$ cat config.mk
export PLATFORM = ihp-sg13g2
export DESIGN_NAME = reset_seq_gen
export DESIGN_NICKNAME = d
export VERILOG_FILES = /design/src/rtl/reset_seq_pkg.sv /design/src/rtl/reset_sync.sv /design/src/rtl/reset_seq_gen.sv
export SDC_FILE = /design/constraint.sdc
export NUM_CORES = 1
export LEC_CHECK = 0
export BUFFER_PORTS_ARGS = -buffer_cell sg13g2_buf_2
export CAP_MARGIN = 20
export CORE_MARGIN = 20
export CORE_UTILIZATION = 55
export DETAILED_ROUTE_END_ITERATION = 10
export HOLD_SLACK_MARGIN = 0.15
export PLACE_DENSITY = 0.82
export SYNTH_ARGS = -nofsm -noshare
export SYNTH_HDL_FRONTEND = slang
export SYNTH_SLANG_ARGS = --single-unit
$ cat constraint.sdc
create_clock -name clk -period 1.5 [get_ports clk]
set_clock_uncertainty 0.15 [all_clocks]
set_input_delay 0.3 -clock clk [delete_from_list [all_inputs] [get_ports clk]]
set_output_delay 0.3 -clock clk [all_outputs]
set_load 0.01 [all_outputs]
$ cat src/rtl/reset_seq_pkg.sv
`default_nettype none
// ============================================================================
//  Module      : reset_seq_pkg
//  Description : Shared types and constants for the reset sequencer.
//                Defines the sequencer state encoding and the reset-cause
//                codes reported on reset_cause.
//  Revision    : 1.0 - initial release
// ============================================================================
package reset_seq_pkg;

    typedef enum logic [2:0] {
        IDLE      = 3'd0,
        WAIT_LOCK = 3'd1,
        COUNT     = 3'd2,
        RELEASE   = 3'd3,
        RUN       = 3'd4
    } seq_state_e;

    localparam logic [1:0] CAUSE_POR  = 2'd0;
    localparam logic [1:0] CAUSE_LOCK = 2'd1;
    localparam logic [1:0] CAUSE_SW   = 2'd2;

endpackage
`default_nettype wire

$ cat src/rtl/reset_sync.sv
`default_nettype none
// ============================================================================
//  Module      : reset_sync
//  Description : Asynchronous-assert / synchronous-deassert reset
//                synchroniser. The output drops as soon as rst_n drops and
//                rises SYNC_STAGES clk edges after rst_n rises.
//  Ports       : clk        - destination clock
//                rst_n      - asynchronous active-low reset in
//                rst_sync_n - synchronised active-low reset out
//  Revision    : 1.0 - initial release
// ============================================================================
module reset_sync #(
    parameter int SYNC_STAGES = 2
) (
    input  logic clk,
    input  logic rst_n,
    output logic rst_sync_n
);

    logic [SYNC_STAGES-1:0] sync_q;
    logic [SYNC_STAGES-1:0] sync_d;

    // A constant 1 walks through the chain once reset is lifted.
    always_comb begin
        sync_d = {sync_q[SYNC_STAGES-2:0], 1'b1};
    end

    always_ff @(posedge clk or negedge rst_n) begin
        if (!rst_n) begin
            sync_q <= '0;
        end else begin
            sync_q <= sync_d;
        end
    end

    assign rst_sync_n = sync_q[SYNC_STAGES-1];

endmodule
`default_nettype wire

$ cat src/rtl/reset_seq_gen.sv
`default_nettype none
// ============================================================================
//  Module      : reset_seq_gen
//  Description : Reset sequencer. Waits for the board reset to be lifted and
//                for PLL lock, holds all domains for RESET_CYCLES, then
//                releases the domain resets one by one, STAGGER_CYCLES apart.
//                Loss of lock or a software request re-runs the sequence.
//  Ports       : clk         - system clock
//                rst_n       - board reset, asynchronous, active-low
//                pll_lock    - PLL lock, asynchronous to clk
//                sw_rst_req  - single-cycle software reset request
//                dom_rst_n   - per-domain active-low resets, bit 0 first
//                ready       - all domains released
//                reset_cause - 0 board/POR, 1 lock loss, 2 software
//  Revision    : 1.0 - initial release
// ============================================================================
module reset_seq_gen
    import reset_seq_pkg::*;
#(
    parameter int NUM_DOMAINS    = 4,
    parameter int RESET_CYCLES   = 100,
    parameter int STAGGER_CYCLES = 16,
    parameter int SYNC_STAGES    = 2,
    parameter int CTR_WIDTH      = 8
) (
    input  logic                   clk,
    input  logic                   rst_n,
    input  logic                   pll_lock,
    input  logic                   sw_rst_req,
    output logic [NUM_DOMAINS-1:0] dom_rst_n,
    output logic                   ready,
    output logic [1:0]             reset_cause
);

    localparam int IDX_W = (NUM_DOMAINS > 1) ? $clog2(NUM_DOMAINS) : 1;
    localparam logic [CTR_WIDTH-1:0] RESET_LAST   = CTR_WIDTH'(RESET_CYCLES - 1);
    localparam logic [CTR_WIDTH-1:0] STAGGER_LAST = CTR_WIDTH'(STAGGER_CYCLES - 1);
    localparam logic [IDX_W-1:0]     IDX_LAST     = IDX_W'(NUM_DOMAINS - 1);

    logic                   rst_sync_n;
    logic                   lock_s;
    logic [SYNC_STAGES-1:0] lock_sync_q;
    logic [SYNC_STAGES-1:0] lock_sync_d;

    seq_state_e             state_q,  state_d;
    logic [CTR_WIDTH-1:0]   ctr_q,    ctr_d;
    logic [IDX_W-1:0]       idx_q,    idx_d;
    logic [NUM_DOMAINS-1:0] dom_q,    dom_d;
    logic                   ready_q,  ready_d;
    logic [1:0]             cause_q,  cause_d;

    reset_sync #(
        .SYNC_STAGES (SYNC_STAGES)
    ) u_reset_sync (
        .clk        (clk),
        .rst_n      (rst_n),
        .rst_sync_n (rst_sync_n)
    );

    // Lock synchroniser: plain flop chain, cleared by the board reset.
    always_comb begin
        lock_sync_d = {lock_sync_q[SYNC_STAGES-2:0], pll_lock};
    end

    always_ff @(posedge clk or negedge rst_n) begin
        if (!rst_n) begin
            lock_sync_q <= '0;
        end else begin
            lock_sync_q <= lock_sync_d;
        end
    end

    assign lock_s = lock_sync_q[SYNC_STAGES-1];

    always_comb begin
        state_d = state_q;
        ctr_d   = ctr_q;
        idx_d   = idx_q;
        dom_d   = dom_q;
        ready_d = ready_q;
        cause_d = cause_q;

        case (state_q)
            IDLE: begin
                if (rst_sync_n) begin
                    state_d = WAIT_LOCK;
                end
            end
            WAIT_LOCK: begin
                if (lock_s) begin
                    state_d = COUNT;
                    ctr_d   = '0;
                end
            end
            COUNT: begin
                if (ctr_q == RESET_LAST) begin
                    dom_d[0] = 1'b1;
                    ctr_d    = '0;
                    if (NUM_DOMAINS == 1) begin
                        state_d = RUN;
                        ready_d = 1'b1;
                    end else begin
                        idx_d   = IDX_W'(1);
                        state_d = RELEASE;
                    end
                end else begin
                    ctr_d = ctr_q + CTR_WIDTH'(1);
                end
            end
            RELEASE: begin
                if (ctr_q == STAGGER_LAST) begin
                    ctr_d = '0;
                    for (int k = 0; k < NUM_DOMAINS; k++) begin
                        if (idx_q == IDX_W'(k)) begin
                            dom_d[k] = 1'b1;
                        end
                    end
                    if (idx_q == IDX_LAST) begin
                        state_d = RUN;
                        ready_d = 1'b1;
                    end else begin
                        idx_d = idx_q + IDX_W'(1);
                    end
                end else begin
                    ctr_d = ctr_q + CTR_WIDTH'(1);
                end
            end
            RUN: begin
            end
            default: begin
                state_d = IDLE;
            end
        endcase

        // Abort overrides any progress made this cycle. Lock loss wins the
        // cause code when it coincides with a software request.
        if (((state_q == COUNT) || (state_q == RELEASE) || (state_q == RUN)) &&
            (!lock_s || sw_rst_req)) begin
            state_d = WAIT_LOCK;
            ctr_d   = '0;
            idx_d   = '0;
            dom_d   = '0;
            ready_d = 1'b0;
            cause_d = !lock_s ? CAUSE_LOCK : CAUSE_SW;
        end
    end

    always_ff @(posedge clk or negedge rst_n) begin
        if (!rst_n) begin
            state_q <= IDLE;
            ctr_q   <= '0;
            idx_q   <= '0;
            dom_q   <= '0;
            ready_q <= 1'b0;
            cause_q <= CAUSE_POR;
        end else begin
            state_q <= state_d;
            ctr_q   <= ctr_d;
            idx_q   <= idx_d;
            dom_q   <= dom_d;
            ready_q <= ready_d;
            cause_q <= cause_d;
        end
    end

    assign dom_rst_n   = dom_q;
    assign ready       = ready_q;
    assign reset_cause = cause_q;

endmodule
`default_nettype wire

Word level (Yosys, flattened, before mapping)
Cells that the tools add are included.
{"block": "word_totals", "ff_bits": 24, "latchBits": 0, "ram_bits": 0, "rom_bits": 0, "in_bits": 4, "out_inout_bits": 7, "wordCells": 81, "memories": 0}
{"block": "classes", "n_addsub": 2, "multipliers": 0, "div": 0, "n_lt_le_gt_ge": 0, "eq_ne": 17, "n_shift": 0, "muxes": 30, "n_bitwise": 0, "reduce_logical": 21}
{"operator": "8-bit two-way mux", "count": 4}
{"operator": "8-bit one-hot mux with 3 select lines", "count": 1}
{"operator": "3-bit two-way mux", "count": 7}
{"operator": "3-bit by 2-bit inequality test with 1-bit output, second input constant", "count": 6}
{"operator": "3-bit one-hot mux with 5 select lines", "count": 1}
{"operator": "2-bit two-way mux", "count": 5}
{"operator": "2-bit nonzero test", "count": 5}
{"operator": "3-bit AND reduction", "count": 3}
{"operator": "8-bit by 1-bit adder with 8-bit output, second input constant", "count": 1}
{"operator": "8-bit by 4-bit equality test with 1-bit output, second input constant", "count": 1}
{"operator": "8-bit by 7-bit equality test with 1-bit output, second input constant", "count": 1}
{"operator": "1-bit two-way mux", "count": 8}
{"operator": "4-bit two-way mux", "count": 2}
{"operator": "4-bit AND reduction", "count": 2}
{"operator": "3-bit by 2-bit equality test with 1-bit output, second input constant", "count": 2}
{"operator": "6-bit AND reduction", "count": 1}
{"operator": "2-bit equality test, second input constant", "count": 2}
{"operator": "2-bit one-hot mux with 2 select lines", "count": 1}
{"operator": "4-bit nonzero test", "count": 1}
{"operator": "3-bit by 1-bit equality test with 1-bit output, second input constant", "count": 1}
{"operator": "3-bit equality test, second input constant", "count": 1}
{"operator": "3-bit logical NOT", "count": 1}
{"operator": "1-bit logical OR", "count": 3}
{"operator": "3-bit inequality test, second input constant", "count": 1}
{"operator": "9 further kinds", "count": 9}

Longest topological paths before layout
Gate-level depths: netlist (run 1).
{"block": "logic_depth", "ltp_word": 6, "depth_mapped": 6, "mapped_depth_nobuf": 5}

Cells and area by module
A second synthesis (run 1) with hierarchy kept.
{"block": "hier_totals", "cells_unflattened": 135, "area_unflattened_um2": 2240.7}
{"mod": "reset_seq_gen", "n_inst": 1, "cells_each": 132, "area_per_inst_um2": 2135.5, "seq_area_each_um2": 1028.8}
{"mod": "reset_sync", "n_inst": 1, "cells_each": 3, "area_per_inst_um2": 105.2, "seq_area_each_um2": 98.0}

Least setup slack after synthesis (run 1)
OpenSTA, ideal clock, no wires.
{"block": "synth_timing", "path_kind": "reg-to-reg", "start": "reg ctr_q[0]", "end": "reg idx_q[0]", "setup_ns": 0.122, "t_arrival_ns": 0.943, "t_required_ns": 1.228, "path_slack_ns": 0.285, "stages_incl_launch_ff": 6, "n_path_buf": 0, "synth_period_minus_slack_ns": 1.215, "cell_sequence": "dfrbpq_1 -> and4_2 -> nand3_1 -> or2_1 -> nand3_1 -> mux2_1"}
{"block": "synth_between", "elab_chain_len": 3, "word_cells_on_any_way": 5, "classes_between": "4 x eq/ne; 1 x reduce/logical"}
{"element": "start, declared", "line_no": "reset_seq_gen.sv:46", "source": "logic [CTR_WIDTH-1:0] ctr_q, ctr_d;"}
{"element": "start signal, assigned", "line_no": "reset_seq_gen.sv:158", "source": "ctr_q <= ctr_d;"}
{"element": "8-bit by 4-bit equality test with 1-bit output or 8-bit by 7-bit equality test with 1-bit output (tied branches)", "line_no": "reset_seq_gen.sv:111, reset_seq_gen.sv:96"}
{"element": "3-bit by 2-bit inequality test with 1-bit output (no line)"}
{"element": "4-bit AND reduction (no line) (*)"}
{"element": "end signal, assigned", "line_no": "reset_seq_gen.sv:159", "source": "idx_q <= idx_d;"}
{"element": "end, declared", "line_no": "reset_seq_gen.sv:47", "source": "logic [IDX_W-1:0] idx_q, idx_d;"}
Mark *: on every way between the ends. The rest lies on a longest branch, timed or not.
A chain may end at the register's enable or synchronous reset.

Worst setup path in the final report (run 1)
{"block": "layout_timing", "start": "reg state_q[0]", "end": "reg ctr_q[4]"}
{"block": "layout_between", "elab_chain_len": 6, "word_cells_on_any_way": 12, "classes_between": "5 x eq/ne; 2 x mux; 5 x reduce/logical"}
{"element": "start, declared", "line_no": "reset_seq_gen.sv:45", "source": "seq_state_e state_q, state_d;"}
{"element": "start signal, assigned", "line_no": "reset_seq_gen.sv:157", "source": "state_q <= state_d;"}
{"element": "3-bit by 2-bit equality test with 1-bit output", "line_no": "reset_seq_gen.sv:83, reset_seq_gen.sv:137"}
{"element": "1-bit logical OR (2 in a row)", "line_no": "reset_seq_gen.sv:137", "source": "if (((state_q == COUNT) || (state_q == RELEASE) || (state_q == RUN)) &&"}
{"element": "1-bit logical AND", "line_no": "reset_seq_gen.sv:137"}
{"element": "3-bit inequality test (no line) or 4-bit nonzero test (tied branches)"}
{"element": "2-bit AND reduction (no line)"}
Several ways; a longest one is shown, not always the timed one.

==> results.yml, run 1 <==
detailed_routing:
  route.top_layer_used: "Metal4"
  dr_wl_metal4_um: 127
  ant_nets: 0
  routed_wirelength_um: 3700
  wl_metal3_um: 1480
  drt-pass1-iter-count: 4
  vias_per_cell: 6.43
  vias: 1041
  drc: 0
  drt_iter0_drc: 102
  wl_per_cell_um: 22.8
  routedLengthmetal2_um: 2090
place:
  globalplace.congestion: 0.467
  hpwl_um: 2800
  pre_cts_ws_ns: 0.105
  io_buffers: 10
synthesis:
  ys_ff_latch: 23
  ys_seq_area_frac: 0.519
  synth_area_per_cell_um2: 16.2
  postSynthNetCount: 138
  synth.distinct_cells: 29
  syn_inst: 134
  syn_area_um2: 2170
  yosys_warnings: 1
global_route:
  antenna_found_initial: 0
  grt-ovfl-total: 0
  grt_max_degree: 9
  grt_pass1_vias: 1009
  grt_pass1_wl_um: 6130
  grtUsageTotal: 0.0522
layout:
  layout_commonest_cell: "dfrbpq_1"
  mostFrequentLayoutCells: "23 x dfrbpq_1, 20 x o21ai_1, 15 x buf_2"
  layout.nets: 167
  diodes: 0
  drive_gt1_frac: 0.148
  fillers: 179
  syn2layout_area_growth_pct: 12.7
clock_tree:
  root_buffer: "buf_2"
  cts_setup_buffers: 0
  clock_latency_ns: 0.20
  clkSinkCount: 23
  htree_num_levels: 2
  clkSlewWorstSetupHoldPaths_ns: 0.07
  clk_path_buf_depth: 2
  cts_tree: "done"
  cts-buffers-inserted: 5
timing:
  final_hold_viol_count: 0
  slew_headroom: 0.902
  worst_hold_slack_ns: 0.149
  drv_slew: 0
  setup_viol: 0
  drv_fanout: 0
  final.setup.tns_ns: 0
  period_needed_ns: 1.31
  rsz0062_at_grt: "no"
  postLayoutSetupSlackWorst_ns: 0.190
  max_freq_mhz: 763
  worst_slew_pin_slew_ns: 0.246
  fin_crit_sh: 0.873
power:
  p_clk_frac: 0.129
  ir_drop_mv: 6.37
  leakage_uw: 0.0794
  pwr-share-seq: 0.655
  pwr-share-comb: 0.217
  netSwitchingFraction: 0.244
  p_int_uw: 1130
  power_density_nw_per_um2: 609
  power.switching_uw: 364
critical_path:
  crit_path_frequent_cell: "o21ai_1"
  worstPathMaxFanout: 7
  rr_worst_depth: 6
  r2r_end: "ctr_q[4]$_DFFE_PN0P_"
  required_ns: 1.43
  r2r_slack_ns: 0.19
  r2r_start: "state_q[0]$_DFFE_PN0P_"
  max_stage_delay_ns: 0.25
  cp_slowest_cell: "dfrbpq_1"
  path_cells: "nor2_2, nand3_1, nor2b_2, buf_1, o21ai_1, o21ai_1"
  critical_path.startpoint_type: "register"
  end_kind: "register"
  cp.arrival_ns: 1.24
  crit_type: "reg -> reg"
floorplanning:
  core_um2: 3540
  nWellTaps: 0
  initial_core_util: 0.613
  io_pins: 11
  die_w_um: 103
  fp.dieH_um: 103
  core.rowCount: 15
  dieArea_um2: 10600
min_path:
  hold_end: "reset_cause[1]$_DFFE_PN0P_"
  hp-start: "reset_cause[1]$_DFFE_PN0P_"
  hold_path.class: "reg -> reg"
  whs_path_depth: 2
flow_run:
  cap_violations: 0
outcome:
  outcome: "completed"
per-stage QoR:
| stage | total power (µW) | utilization | instance area (µm²) | instances |
|---|---|---|---|---|
| finish | 1490 | 0.691 | 2450 | 162 |
| global route | 1560 | 0.691 | 2450 | 162 |
| CTS | 1490 | 0.688 | 2430 | 162 |
| detailed placement | 1300 | 0.651 | 2300 | 151 |
| global placement | 1280 | 0.651 | 2300 | 151 |
| floorplan | 1200 | - | 2170 | 134 |
kinds of logic after synthesis:
family / synth area share
multiplexers: 0.00836
AO/OA/AOI/OAI: 0.169
flip-flops: 0.519
AND/OR/NAND/NOR: 0.276
other: 0.00334
buffers and inverters: 0.0242
final cells by class:
type | count | area (µm²) | share of cell area
clock buffer | 5 | 45.4 | 0.0185
tie | 1 | 7.26 | 0.00297
sequential | 23 | 1130 | 0.461
clock inverter | 1 | 5.44 | 0.00223
timing repair buffer | 25 | 245 | 0.100
multi-input combinational | 103 | 994 | 0.407
inverter | 4 | 21.8 | 0.00890
worst max-delay path, delay by kind of cell (launching register included):
family	cells	cell delay, ns
AND/OR/NAND/NOR	3	0.47
flip-flops	1	0.25
buffers and inverters	1	0.12
AO/OA/AOI/OAI	2	0.20
synth_stat cells:
cell,instances,area [µm²]
a21o_1,6,76.2
or2_1,2,18.1
tiehi,1,7.26
nor4_2,1,21.8
buf_4,1,14.5
mux2_1,1,18.1
or2_2,1,10.9
nand3_1,10,90.7
nor2b_1,3,27.2
and3_1,1,12.7
nor2b_2,2,25.4
and2_1,4,36.3
nor4_1,1,10.9
dfrbpq_1,23,1130
nor2_2,2,21.8
inv_1,4,21.8
nand4_1,1,10.9
buf_2,1,9.07
nand2b_2,1,14.5
o21ai_1,20,181
nand3b_1,2,25.4
nor3_1,3,27.2
and4_2,1,16.3
nand2_1,10,72.6
buf_1,1,7.26
a21oi_1,12,109
nor2_1,12,87.1
or4_1,1,14.5
nand2b_1,6,54.4
repair_timing:
item / 4_1_cts / 5_1_grt
gates resized for setup: 0 / 1
endpoints found under the setup margin: 0 / 1
endpoints found under the hold margin: 5 / 0
hold buffers: 5 / 0
sequential cells by signal, summed over array words and instances (netlist names):
| signal | cells |
|---|---|
| dom_rst_n | 4 |
| reset_cause | 2 |
| u_reset_sync.sync_q | 2 |
| state_q | 3 |
| idx_q | 2 |
| lock_sync_q | 2 |
| ctr_q | 8 |
power groups by stage:
stage / logic [µW] / clock network (µW) / registers [µW]
3_3_place_gp: 299 / 0 / 983
2_1_floorplan: 226 / 0 / 977
3_5_place_dp: 311 / 0 / 988
6_report: 323 / 192 / 975
4_1_cts: 318 / 198 / 973
5_1_grt: 361 / 218 / 982
metal layers:
| layer | global-route usage | vias up |
|---|---|---|
| Metal2 | 0.146 | 472 |
| Metal4 | 0 | 0 |
| Metal3 | 0.0725 | 30 |
| Metal5 | 0 | - |
| Metal1 | - | 539 |
worst max path at each step:
stage / from / end / slack (ns)
final: state_q[0]$_DFFE_PN0P_ / ctr_q[4]$_DFFE_PN0P_ / 0.19
after global routing: state_q[0]$_DFFE_PN0P_ / ctr_q[4]$_DFFE_PN0P_ / 0.09
after CTS: ctr_q[6]$_DFFE_PN0P_ / idx_q[0]$_DFFE_PN0P_ / 0.14
after detailed placement: sw_rst_req / ctr_q[4]$_DFFE_PN0P_ / 0.11
after global placement: ctr_q[6]$_DFFE_PN0P_ / idx_q[0]$_DFFE_PN0P_ / 0.19
after floorplan: ctr_q[0]$_DFFE_PN0P_ / idx_q[0]$_DFFE_PN0P_ / 0.29
(Power assumes the default switching activity.)
==> inputs of run 2 (changes only) <==
==> constraint.sdc (replaced) <==
create_clock -name clk -period 1.5 [get_ports clk]
set_clock_uncertainty 0.15 [all_clocks]
set_input_delay 0 -clock clk [delete_from_list [all_inputs] [get_ports clk]]
set_output_delay 0 -clock clk [all_outputs]
set_load 0.01 [all_outputs]
==> results.yml, run 2 (synthesis gave the netlist of run 1 again) <==
timing:
  rsz0062_at_grt: "no"
  final_hold_viol_count: 0
  final.setup.tns_ns: 0
  drv_fanout: 0
  worst_slew_pin_slew_ns: 0.285
  max_freq_mhz: 740
  setup_viol: 0
  drv_slew: 0
  slew_headroom: 0.886
  period_needed_ns: 1.35
  fin_crit_sh: 0.901
  postLayoutSetupSlackWorst_ns: 0.148
layout:
  layout_commonest_cell: "dfrbpq_1"
  final_cells: 161
  layout.nets: 166
  diodes: 0
  drive_gt1_frac: 0.143
  mostFrequentLayoutCells: "23 x dfrbpq_1, 20 x o21ai_1, 15 x buf_2"
  top_register: "ctr_q"
  largest_reg_flops: 8
  final_cell_area_um2: 2450
  syn2layout_area_growth_pct: 12.7
global_route:
  grt_pass1_vias: 985
  grt_max_degree: 9
  grtUsageTotal: 0.0494
  antenna_found_initial: 0
  grt_pass1_wl_um: 5770
  grt-ovfl-total: 0
detailed_routing:
  wl_metal3_um: 1480
  wl_per_cell_um: 22.1
  vias_per_cell: 6.40
  routed_wirelength_um: 3570
  drt-pass1-iter-count: 4
  routedLengthmetal2_um: 1970
  drc: 0
  dr_wl_metal4_um: 121
  vias: 1031
  drt_iter0_drc: 60
  ant_nets: 0
clock_tree:
  clkSinkCount: 23
  cts_setup_buffers: 0
  holdBufCountCts: 7
  clock_latency_ns: 0.20
  clk_path_buf_depth: 2
  root_buffer: "buf_2"
  clkSlewWorstSetupHoldPaths_ns: 0.07
  postCtsResizedCells: 0
  cts_tree: "done"
  htree_num_levels: 2
  cts-buffers-inserted: 5
critical_path:
  crit_type: "reg -> reg"
  critical_path.startpoint_type: "register"
  cp.arrival_ns: 1.28
  end_kind: "register"
  required_ns: 1.43
  worstPathMaxFanout: 5
  r2r_slack_ns: 0.15
place:
  globalplace.congestion: 0.468
  pre_cts_ws_ns: 0.173
  io_buffers: 10
  hpwl_um: 2580
  dp_cells: 148
  placed_area_um2: 2280
floorplanning:
  initial_core_util: 0.613
  io_pins: 11
  fp.dieH_um: 103
  dieArea_um2: 10600
  nWellTaps: 0
  core_um2: 3540
  die_w_um: 103
  core.rowCount: 15
min_path:
  hold_path.class: "reg -> reg"
power:
  leakage_uw: 0.0802
  ir_drop_mv: 5.63
  power_density_nw_per_um2: 609
  report.power.total_uw: 1490
outcome:
  outcome: "completed"
flow_run:
  cap_violations: 0
[run 2: path summary, 6_finish.rpt]
check                                            from                          to  cells past startpoint
max                              ctr_q[3]$_DFFE_PN0P_      state_q[2]$_DFFE_PN0P_                      5
min                        reset_cause[1]$_DFFE_PN0P_  reset_cause[1]$_DFFE_PN0P_                      2
max reg2reg                      ctr_q[3]$_DFFE_PN0P_      state_q[2]$_DFFE_PN0P_                      5
min reg2reg                reset_cause[1]$_DFFE_PN0P_  reset_cause[1]$_DFFE_PN0P_                      2
max in group asynchronous                       rst_n        idx_q[1]$_DFFE_PN0P_                      3
min in group asynchronous                       rst_n    lock_sync_q[1]$_DFF_PN0_                      2
[run 2: per-layer routing]
layer,global-route usage,vias up,part of all wire
Metal5,0,-,0
Metal4,0,0,0.034
Metal3,0.0735,35,0.41
Metal2,0.132,461,0.55
Metal1,-,535,-
[run 2: worst max-delay path, cell delays in order (launching register included)]
cell and delay, ns:
dfrbpq_1 0.24, and4_2 0.24, nand3_1 0.21, or2_1 0.17, o21ai_1 0.10, and2_1 0.11
[run 2: final cells by class]
class / count / area, µm²
clock inverters: 1 / 5.44
clock buffers: 5 / 45.4
multi-input cells: 103 / 983
inverters: 4 / 21.8
repair buffers: 24 / 256
flip-flops and latches: 23 / 1130
fillers: 174 / 1090
tie cells: 1 / 7.26
[run 2: where the power goes]
part | internal [µW] | switching [µW]
Combinational | 135 | 185
Sequential | 919 | 52.0
Clock | 68.9 | 128
[run 2: metrics by stage]
stage / hold slack (ns) / util
floorplan: -0.118 / -
global placement: -0.0567 / 0.645
detailed placement: -0.0554 / 0.645
CTS: 0.158 / 0.691
global route: 0.171 / 0.691
finish: 0.156 / 0.691
